## config.mk

```make
export PLATFORM = ihp-sg13g2
export DESIGN_NAME = mux_2to1
export DESIGN_NICKNAME = d
export VERILOG_FILES = /design/src/rtl/mux_pkg.sv /design/src/rtl/sat_counter.sv /design/src/rtl/mux_2to1.sv
export SDC_FILE = /design/constraint.sdc
export NUM_CORES = 1
export LEC_CHECK = 0
export BUFFER_PORTS_ARGS = -buffer_cell sg13g2_buf_1
export CAP_MARGIN = 20
export CORE_AREA = 18 18 81 84
export CTS_BUF_LIST = sg13g2_buf_8
export DETAILED_ROUTE_END_ITERATION = 10
export DIE_AREA = 0 0 99 102
export HOLD_SLACK_MARGIN = 0.08
export MAX_ROUTING_LAYER = Metal4
export PLACE_DENSITY = 0.4
export SLEW_MARGIN = 20
export SYNTH_ARGS = -nofsm -noshare
export SYNTH_HDL_FRONTEND = slang
export SYNTH_SLANG_ARGS = --single-unit
```

## constraint.sdc

```tcl
create_clock -name clk -period 1.2 [get_ports clk]
set_input_delay 0.12 -clock clk [delete_from_list [all_inputs] [get_ports clk]]
set_output_delay 0.12 -clock clk [all_outputs]
set_load 0.005 [all_outputs]
```

## src/rtl/mux_pkg.sv

```systemverilog
// Shared defaults for the 2:1 mux slice: data width and select-change
// counter width used by mux_2to1 and sat_counter.
package mux_pkg;

    localparam int WIDTH_DEFAULT = 1;
    localparam int CNT_W_DEFAULT = 8;

endpackage : mux_pkg

```

## src/rtl/sat_counter.sv

```systemverilog
// Saturating up-counter: increments on inc, holds at all-ones, clears on a
// synchronous active-high reset.
module sat_counter
    import mux_pkg::*;
#(
    parameter int CNT_W = CNT_W_DEFAULT
) (
    input  logic             clk,
    input  logic             reset,
    input  logic             inc,
    output logic [CNT_W-1:0] count
);

    logic [CNT_W-1:0] count_d;
    logic [CNT_W-1:0] count_q;

    // NOTE: default assignment first so every path drives count_d; no latch.
    always_comb begin
        count_d = count_q;
        if (inc && (count_q != '1)) begin
            count_d = count_q + CNT_W'(1);
        end
    end

    // NOTE: state registers use non-blocking assignments only.
    always_ff @(posedge clk) begin
        if (reset) begin
            count_q <= '0;
        end else begin
            count_q <= count_d;
        end
    end

    assign count = count_q;

endmodule : sat_counter

```

## src/rtl/mux_2to1.sv

```systemverilog
// 2:1 mux with a combinational output, a registered copy of the result and
// of the select, and a saturating count of sampled select transitions.
module mux_2to1
    import mux_pkg::*;
#(
    parameter int WIDTH = WIDTH_DEFAULT,
    parameter int CNT_W = CNT_W_DEFAULT
) (
    input  logic             clk,
    input  logic             reset,
    input  logic [WIDTH-1:0] a,
    input  logic [WIDTH-1:0] b,
    input  logic             sel,
    output logic [WIDTH-1:0] out,
    output logic [WIDTH-1:0] out_r,
    output logic             sel_q,
    output logic [CNT_W-1:0] sel_changes
);

    logic [WIDTH-1:0] out_r_d;
    logic [WIDTH-1:0] out_r_q;
    logic             sel_d;
    logic             sel_change;

    // Plain conditional operator keeps the usual X-merge behaviour on sel.
    assign out = sel ? b : a;

    always_comb begin
        out_r_d    = out;
        sel_d      = sel;
        sel_change = (sel != sel_q);
    end

    always_ff @(posedge clk) begin
        if (reset) begin
            out_r_q <= '0;
            sel_q   <= 1'b0;
        end else begin
            out_r_q <= out_r_d;
            sel_q   <= sel_d;
        end
    end

    assign out_r = out_r_q;

    // Reset inside the counter wins over a transition seen in the same cycle.
    sat_counter #(
        .CNT_W (CNT_W)
    ) u_sel_cnt (
        .clk   (clk),
        .reset (reset),
        .inc   (sel_change),
        .count (sel_changes)
    );

endmodule : mux_2to1

```

== Word-level counts from Yosys, hierarchy flattened ==
Index checks and enable logic that the tools add are counted.

* Bits in registers: 10
* Output and inout port bits: 11

* Add/subtract/negate cells: 1
* Equality and inequality tests: 2
* Mux-type cells: 1
* Reduce and logical (&&, ||, !) cells: 1

{| class="wikitable"
|+ Operators by type and width
! kind !! number
|-
| 8-bit by 1-bit adder with 8-bit output (second input constant) || 1
|-
| 8-bit inequality test (second input constant) || 1
|-
| 1-bit logical AND || 1
|-
| 1-bit two-way mux || 1
|-
| 1-bit inequality test || 1
|}

== Logic depth before layout (Yosys ltp) ==
Gate-level depths: netlist (run 1).

* Depth in word-level cells: 2
* Depth in mapped cells: 4

== By module ==
From an unflattened synthesis (run 1), not the netlist that was laid out.

* Cell total of the unflattened synthesis: 51
* Area total of the unflattened synthesis: 927.2 um^2

{| class="wikitable"
|+ By module, submodules not included
! module !! times used !! cells each !! area each (um^2) !! sequential area each (um^2)
|-
| sat_counter || 1 || 44 || 769.3 || 391.9
|-
| mux_2to1 || 1 || 7 || 157.9 || 98.0
|}

== Worst setup path before layout (run 1) ==
OpenSTA, ideal clock, no wires.

* Path kind: flip-flop to flip-flop
* From: reg sel_q
* To: reg u_sel_cnt.count_q[6] (netlist: u_sel_cnt.count[6])
* Setup time: 0.125 ns
* Arrival time: 0.718 ns
* Required time: 1.075 ns
* Path slack: 0.357 ns
* Cell stages (with the launch flop): 5
* Buffers on the path: 0
* Path through: dfrbpq_1 xor2_1 and4_1 and2_1 nor3_2

* Cells in the longest elaborated chain, start to end: 2

{| class="wikitable"
|+ Ends and longest elaborated chain
! item !! RTL line !! RTL
|-
| start, declared || mux_2to1.sv:16 || <nowiki>output logic sel_q,</nowiki>
|-
| start signal, assigned || mux_2to1.sv:40 || <nowiki>sel_q <= sel_d;</nowiki>
|-
| 1-bit inequality test || mux_2to1.sv:31 || <nowiki>sel_change = (sel != sel_q);</nowiki>
|-
| 1-bit logical AND || sat_counter.sv:20 || <nowiki>if (inc && (count_q != '1)) begin</nowiki>
|-
| end signal, assigned || sat_counter.sv:30 || <nowiki>count_q <= count_d;</nowiki>
|-
| end, declared || sat_counter.sv:15 || <nowiki>logic [CNT_W-1:0] count_q;</nowiki>
|}

Every way passes these cells.
A chain may end at the register's enable or synchronous reset.

== Worst setup path in the final report (run 1) ==
* From: reg sel_q
* To: reg u_sel_cnt.count_q[3] (netlist: u_sel_cnt.count[3])

Same word-level chain as after synthesis.

==> results of run 1 <==
==> state kept, by name, indices dropped and copies added, names as in the netlist <==
register	flops
u_sel_cnt.count	8
out_r	1
sel_q	1
==> synth_stat cells <==
master / n / share of area (%)
dfrbpq_1: 10 / 54
nor2_1: 6 / 4.8
and4_1: 4 / 6.4
nor3_1: 4 / 4.0
a21oi_1: 3 / 3.0
inv_1: 3 / 1.8
nor2b_1: 3 / 3.0
a221oi_1: 2 / 3.2
and2_1: 2 / 2.0
nand2b_1: 2 / 2.0
nand4_1: 2 / 2.4
and3_1: 1 / 1.4
buf_1: 1 / 0.80
mux2_2: 1 / 2.2
nand2_1: 1 / 0.80
nand3_1: 1 / 1.0
nor3_2: 1 / 1.8
o21ai_1: 1 / 1.0
tiehi: 1 / 0.80
xnor2_1: 1 / 1.6
xor2_1: 1 / 1.6
==> placed cells by master, fill, tap and decap left out, drive strengths merged <==
cell | Yosys | routed
nor2b | 3 | 3
nand3 | 1 | 1
nor2 | 6 | 6
and3 | 1 | 1
nor3 | 5 | 5
buf | 1 | 19
nand2 | 1 | 1
mux2 | 1 | 1
and2 | 2 | 2
dfrbpq | 10 | 10
o21ai | 1 | 1
nand4 | 2 | 2
tiehi | 1 | 10
inv | 3 | 3
xnor2 | 1 | 1
nand2b | 2 | 2
a21oi | 3 | 3
a221oi | 2 | 2
and4 | 4 | 4
xor2 | 1 | 1
==> kinds of logic (layout without fill, tap and decap cells) <==
group                     count (synthesis)  in the layout  synth area share [%]
DFF                                      10             10                  54.2
other                                     1             10                 0.803
buffers and inverters                     4             22                  2.61
and+or+nand+nor                          27             27                  29.7
AOI/OAI and AO/OA                         6              6                  7.23
muxes                                     1              1                  2.21
xor gates and xnor gates                  2              2                  3.21
==> worst max-delay path, cell delays in order, from the launching register on <==
cell and delay, ns:
dfrbpq_1 0.20, xor2_1 0.23, nand4_1 0.19, a221oi_1 0.17
==> metal layers <==
metal   vias up  share of wire, %
Metal1      233                 -
Metal2      174                55
Metal3        5                43
Metal4        0               1.1
Metal5        -                 0
==> through the flow <==
| step | util [%] | cells | cell area [um^2] | setup slack [ns] | hold WS (ns) |
|---|---|---|---|---|---|
| 6_report | 28.6 | 78 | 1150 | 0.267 | 0.208 |
| 2_1_floorplan | - | 60 | 969 | 0.357 | 0.210 |
| 3_3_place_gp | 26.9 | 75 | 1080 | 0.253 | 0.332 |
| 3_5_place_dp | 26.9 | 75 | 1080 | 0.228 | 0.334 |
| 5_1_grt | 28.6 | 78 | 1150 | 0.179 | 0.227 |
| 4_1_cts | 28.6 | 78 | 1150 | 0.268 | 0.208 |
==> where the power goes <==
| part | total [mW] | internal [mW] | switching (mW) |
|---|---|---|---|
| logic | 0.0374 | 0.0168 | 0.0206 |
| registers | 0.472 | 0.465 | 0.00708 |
| clock network | 0.269 | 0.184 | 0.0850 |
| total | 0.778 | 0.665 | 0.113 |
==> path summary, 6_finish.rpt <==
| path | startpoint | end | slack, ns | cells past startpoint |
|---|---|---|---|---|
| worst min register to register | u_sel_cnt.count[3] | u_sel_cnt.count[2] | 0.34 | 2 |
| worst max register to register | sel_q | u_sel_cnt.count[3] | 0.27 | 3 |
| worst min-delay path | reset | u_sel_cnt.count[4] | 0.21 | 2 |
| worst max-delay path | sel_q | u_sel_cnt.count[3] | 0.27 | 3 |
==> layout make-up <==
cell class                      count  area, um^2  share of cell area (%)
Timing Repair Buffer               16         116                    10.1
Multi-Input combinational cell     36         383                    33.3
Clock buffer                        3        70.8                    6.16
Inverter                            3        16.3                    1.42
Tie cell                           10        72.6                    6.32
Sequential cell                    10         490                    42.7
==> impl_metrics.json, run 1 <==
{
  "clock_latency_ns": 0.12,
  "finalPower_mw": 0.778,
  "worstPathArrival_ns": 0.92,
  "cts_inserted_buffers": 3,
  "hp-class": "in2reg",
  "cts.sinks": 10,
  "finClkSkew_ns": 0.000532,
  "ys_ff_latch": 10,
  "fmax_mhz": 1070,
  "drt_iter0_drc": 34,
  "grt_pass1_wl_mm": 2.71,
  "grt_remaining_overflow": 0,
  "cts_resized": 0,
  "grtUsageTotal_pct": 3.57,
  "portBuffers": 15,
  "cts-root-buf": "buf_8",
  "status": "finished, final reports clean",
  "syn_area_um2": 904,
  "finalHoldViolCount": 0,
  "drive_gt1_share_pct": 6.41,
  "critPathLaunchType": "flip-flop",
  "grt_setup_unrepaired": "false",
  "yosysUniqueCellTypes": 21,
  "p_leak_nw": 178,
  "syn2layout_area_growth_pct": 27.1,
  "gp_congestion": 0.631,
  "grt_use_metal4_pct": 0,
  "critical_path_class": "reg2reg",
  "grt_max_degree": 8,
  "hpwl_mm": 1.31,
  "post_drt_wl_per_cell_um": 21.4,
  "drc": 0,
  "cts_tree": "built",
  "yosys_warnings": 1,
  "fin_setup_tns_ns": 0,
  "dieArea_um2": 10100,
  "viasPerCell": 5.28,
  "maxCapViolations": 0,
  "fill_cells": 295,
  "num_rows": 17,
  "final_nets": 85,
  "antennaDiodeCount": 0,
  "ant_nets": 0,
  "wl_metal4_um": 19,
  "initial_core_util_pct": 22.5,
  "clk_pin_slew_ns": 0.03,
  "max-slew-margin-rel_pct": 91.1,
  "ys_seq_area_share_pct": 54.2,
  "power_density_nw_per_um2": 677,
  "clockBufferDepth": 2,
  "wl_metal2_um": 926,
  "critPathCaptureType": "flip-flop",
  "cts_max_level": 1,
  "route.metal3.wl_um": 722,
  "syn_area_per_cell_um2": 17.7,
  "netlist_instances": 51,
  "grt_pass1_vias": 444,
  "period_share_pct": 77.7,
  "min_period_ns": 0.933,
  "coreArea_um2": 4010,
  "ir_drop_mv": 2.22,
  "worstMarginPinSlew_ns": 0.222,
  "setup_viol": 0,
  "dr.pass1.iters": 4,
  "grtUsagemetal3_pct": 3.68,
  "grt_use_metal2_pct": 7.01,
  "crit_path_max_fanout": 6,
  "final_max_slew_viol_count": 0,
  "ios": 16,
  "cts_hold_buf": 0,
  "vias": 412,
  "fp.dieH_um": 102,
  "grt-busiest-layer": "Metal2",
  "antenna_found_initial": 0,
  "drv_fanout": 0,
  "die_w_um": 99,
  "n_tap_cell": 0,
  "routed_wl_mm": 1.67,
  "critPathRequiredTime_ns": 1.19,
  "post-cts-setup-buffers": 0
}
Power figures use the tool's default switching activity.
==> inputs of run 2 (changes only) <==
==> constraint.sdc (replaced) <==
create_clock -name clk -period 0.95 [get_ports clk]
set_input_delay 0.095 -clock clk [delete_from_list [all_inputs] [get_ports clk]]
set_output_delay 0.095 -clock clk [all_outputs]
set_load 0.005 [all_outputs]
==> run 2 against run 1 <==
  * Routed wire length is 12% higher
  * Sequential cell count is the same
  * Clock skew barely moved
  * Largest cell class unchanged
  * Largest power group unchanged
==> impl_metrics.json, run 2 (synthesized netlist as in run 1, its figures left out) <==
{
  "largest_reg_flops": 8,
  "p_leak_nw": 174,
  "critPathCaptureType": "flip-flop",
  "clockBufferDepth": 2,
  "drt_iter0_drc": 34,
  "fin_cells": 88,
  "worstMarginPinSlew_ns": 0.217,
  "coreArea_um2": 4010,
  "final_nets": 95,
  "hp-class": "in2reg",
  "drv_fanout": 0,
  "die_w_um": 99,
  "period_share_pct": 97.4,
  "cts_hold_buf": 0,
  "status": "finished, final reports clean",
  "ant_nets": 0,
  "initial_core_util_pct": 22.5,
  "dieArea_um2": 10100,
  "finalHoldViolCount": 0,
  "critPathRequiredTime_ns": 0.95,
  "cts.sinks": 10,
  "final_max_slew_viol_count": 0,
  "ir_drop_mv": 4.50,
  "fp.dieH_um": 102,
  "max-slew-margin-rel_pct": 91.4,
  "ios": 16,
  "clock_latency_ns": 0.12,
  "hold_path_depth": 2,
  "hpwl_mm": 1.49,
  "portBuffers": 15,
  "drc": 0,
  "drive_gt1_share_pct": 13.6,
  "vias": 445,
  "grt_max_degree": 7,
  "crit_path_max_fanout": 6,
  "post_drt_wl_per_cell_um": 21.3,
  "cts-root-buf": "buf_8",
  "placed_cells": 84,
  "cts_inserted_buffers": 3,
  "dr.pass1.iters": 4,
  "cts_tree": "built",
  "antennaDiodeCount": 0,
  "layout_common_cells": "buf_1 (26), tiehi (10), dfrbpq_1 (9)",
  "r2r_cells": 4,
  "grt_remaining_overflow": 0,
  "grt_pass1_wl_mm": 2.88,
  "setup_viol": 0,
  "mostFrequentLayoutCell": "buf_1",
  "hold_ws_ns": 0.179,
  "cts_max_level": 1,
  "n_tap_cell": 0,
  "maxCapViolations": 0,
  "routed_wl_mm": 1.88,
  "critical_path_class": "reg2reg",
  "gp_congestion": 0.632,
  "syn2layout_area_growth_pct": 37.8,
  "power_density_nw_per_um2": 792,
  "grt_pass1_vias": 468,
  "grt_setup_unrepaired": "true",
  "utilization_pct": 31.0,
  "antenna_found_initial": 0,
  "critPathLaunchType": "flip-flop",
  "grtUsageTotal_pct": 3.77,
  "fmax_mhz": 1080,
  "min_period_ns": 0.926,
  "num_rows": 17,
  "worstPathArrival_ns": 0.93,
  "finClkSkew_ns": 0.000316,
  "clk_pin_slew_ns": 0.02,
  "viasPerCell": 5.06
}
## run 2: cell count changes in the layout (fill, tap and decap cells not counted), sizes merged
cell	change
buf	+10
## run 2: worst paths after layout
path                                          from                 end  slack [ns]
worst min register to register  u_sel_cnt.count[7]  u_sel_cnt.count[7]        0.40
worst max register to register               sel_q  u_sel_cnt.count[6]        0.02
worst min-delay path                         reset  u_sel_cnt.count[7]        0.18
worst max-delay path                         sel_q  u_sel_cnt.count[6]        0.02
## run 2: stage by stage
step,worst slack (ns),power [mW],TNS (ns),cell area [um^2]
finish,0.0243,0.986,0,1240
global route,-0.0492,1.02,-0.195,1240
CTS,0.00436,0.998,0,1210
detailed placement,0.0195,0.654,0,1140
global placement,0.0532,0.653,0,1140
floorplan,0.107,0.627,0,969
## run 2: report_power, final
part | switching (mW) | internal, mW
Sequential | 0.00388 | 0.588
Combinational | 0.0331 | 0.0257
Clock | 0.103 | 0.232
Total | 0.140 | 0.845
## run 2: area by class of cell
type | count | area, um^2
Clock buffer | 3 | 70.8
Fill cell | 286 | 2770
Sequential cell | 10 | 492
Timing Repair Buffer | 26 | 189
Inverter | 3 | 16.3
Multi-Input combinational cell | 36 | 405
Tie cell | 10 | 72.6
## run 2: what timing repair did
item,4_1_cts,5_1_grt
gates resized for setup,0,7
setup buffers,0,1
setup endpoints to repair,0,6
## run 2: worst max-delay path, stage by stage, from the launching register on
cell	delay, ns
dfrbpq_2	0.19
xor2_1	0.22
and4_2	0.26
and2_1	0.11
nor3_2	0.03
## run 2: layer usage
| metal | share of wire (%) | GRT usage [%] | vias up | wire (um) |
|---|---|---|---|---|
| Metal3 | 42 | 3.94 | 2 | 786 |
| Metal2 | 58 | 7.33 | 190 | 1080 |
| Metal4 | 0.27 | 0 | 0 | 5 |
| Metal1 | - | - | 253 | - |
| Metal5 | 0 | - | - | 0 |
==> inputs of run 3 (changes only) <==
==> constraint.sdc (replaced) <==
create_clock -name clk -period 0.95 [get_ports clk]
set_input_delay 0.095 -clock clk [delete_from_list [all_inputs] [get_ports clk]]
set_output_delay 0.095 -clock clk [all_outputs]
set_load 0.1 [all_outputs]
==> run 3 against run 2 <==
  * Global-route usage shrank 0.24 points
  * Critical path depth is the same
  * Sequential cell count is the same
  * Final area shrank 0.29%
  * Critical path type unchanged
  * Critical endpoint unchanged
  * Largest power group unchanged
==> impl_metrics.json, run 3 (synthesized netlist as in run 1, its figures left out) <==
{
  "slowest_stage": "and4_1",
  "coreArea_um2": 4010,
  "finalHoldViolCount": 0,
  "worstMarginPinSlew_ns": 0.220,
  "swShare_pct": 19.2,
  "period_share_pct": 91.0,
  "p_leak_nw": 175,
  "critPathRequiredTime_ns": 0.95,
  "layout_common_cells": "buf_2 (11), buf_1 (10), tiehi (10)",
  "dr.pass1.iters": 4,
  "final_nets": 91,
  "slowest_delay_ns": 0.21,
  "cts.sinks": 10,
  "min_period_ns": 0.865,
  "initial_core_util_pct": 22.5,
  "drive_gt1_share_pct": 30.6,
  "finClkSkew_ns": 0.000440,
  "critPathCaptureType": "flip-flop",
  "critPathLaunchType": "flip-flop",
  "antennaDiodeCount": 0,
  "portBuffers": 15,
  "dp_slack_ns": 0.0355,
  "status": "finished, final reports clean",
  "grt_max_degree": 8,
  "crit_path_max_fanout": 4,
  "ir_drop_mv": 4.23,
  "grt_pass1_wl_mm": 2.74,
  "viasPerCell": 4.87,
  "critical_path_class": "reg2reg",
  "setup_ws_ns": 0.0851,
  "grt_pass1_vias": 442,
  "max-slew-margin-rel_pct": 91.2,
  "combPwrFrac_pct": 11.3,
  "drt_iter0_drc": 33,
  "finalPower_mw": 1.06,
  "dieArea_um2": 10100,
  "grt_remaining_overflow": 0,
  "post-cts-setup-buffers": 0,
  "cts_tree": "built",
  "p_switching_mw": 0.204,
  "mostFrequentLayoutCell": "buf_2",
  "drc": 0,
  "fill_cells": 287,
  "fp.dieH_um": 102,
  "routed_wl_mm": 1.71,
  "final_max_slew_viol_count": 0,
  "syn2layout_area_growth_pct": 37.3,
  "power_density_nw_per_um2": 857,
  "cts-root-buf": "buf_8",
  "num_rows": 17,
  "fin_setup_tns_ns": 0,
  "n_tap_cell": 0,
  "antenna_found_initial": 0,
  "cts_resized": 0,
  "post_drt_wl_per_cell_um": 20.1,
  "cts_hold_buf": 0,
  "hpwl_mm": 1.33,
  "clock_latency_ns": 0.12,
  "setup_viol": 0,
  "maxCapViolations": 0,
  "ant_nets": 0,
  "cts_inserted_buffers": 3,
  "seqPwrFrac_pct": 56.2,
  "pwr-share-clk_pct": 32.5,
  "ios": 16,
  "grtUsageTotal_pct": 3.53,
  "cts_max_level": 1,
  "hp-class": "in2reg",
  "fmax_mhz": 1160,
  "crit_chain": "and4_1, and4_1, nor2_1, nor3_2",
  "drv_fanout": 0,
  "vias": 414,
  "largest_reg_flops": 8,
  "die_w_um": 99,
  "internal-power_mw": 0.859,
  "gp_congestion": 0.559,
  "worstPathArrival_ns": 0.86,
  "clockBufferDepth": 2,
  "clk_pin_slew_ns": 0.03,
  "critPathMostFrequentCell": "and4_1"
}
==> run 3: layer usage <==
layer   GRT usage [%]  wire length, um  vias to the layer above
Metal4              0               29                        0
Metal1              -                -                      249
Metal5              -                0                        -
Metal2           6.30              973                      161
Metal3           4.12              708                        4
==> run 3: path summary, 6_finish.rpt <==
check | startpoint | end | slack (ns) | cells past startpoint
max | u_sel_cnt.count[3] | u_sel_cnt.count[6] | 0.09 | 4
max reg2reg | u_sel_cnt.count[3] | u_sel_cnt.count[6] | 0.09 | 4
min | reset | out_r | 0.18 | 2
min reg2reg | u_sel_cnt.count[7] | u_sel_cnt.count[7] | 0.33 | 2
==> run 3: worst max-delay path, delay by kind of cell, from the launching register on <==
kind	cells	cell delay [ns]
AND/OR/NAND/NOR	4	0.54
flip-flops	1	0.20
==> run 3: metrics by stage <==
stage          hold WS, ns  util, %  cells  instance area (um^2)
4_1_cts              0.181     30.5     83                  1220
6_report             0.176     31.0     85                  1240
5_1_grt              0.191     31.0     85                  1240
3_3_place_gp         0.318     28.6     79                  1150
3_5_place_dp         0.313     28.6     79                  1150
2_1_floorplan        0.185        -     60                   985
==> run 3: final cells by class <==
class,count,area (um^2),share of cell area (%)
clock buffer,3,70.8,5.70
clock inverter,1,5.44,0.439
inverter,3,16.3,1.32
multi-input combinational,36,383,30.8
sequential,10,506,40.8
tie,10,72.6,5.85
timing repair buffer,22,187,15.1
==> run 3: power by group through the flow <==
stage	Sequential [mW]	Clock (mW)	Combinational [mW]
2_1_floorplan	0.651	0	0.0390
3_3_place_gp	0.602	0	0.117
3_5_place_dp	0.602	0	0.117
4_1_cts	0.597	0.355	0.117
5_1_grt	0.599	0.377	0.128
6_report	0.598	0.345	0.120
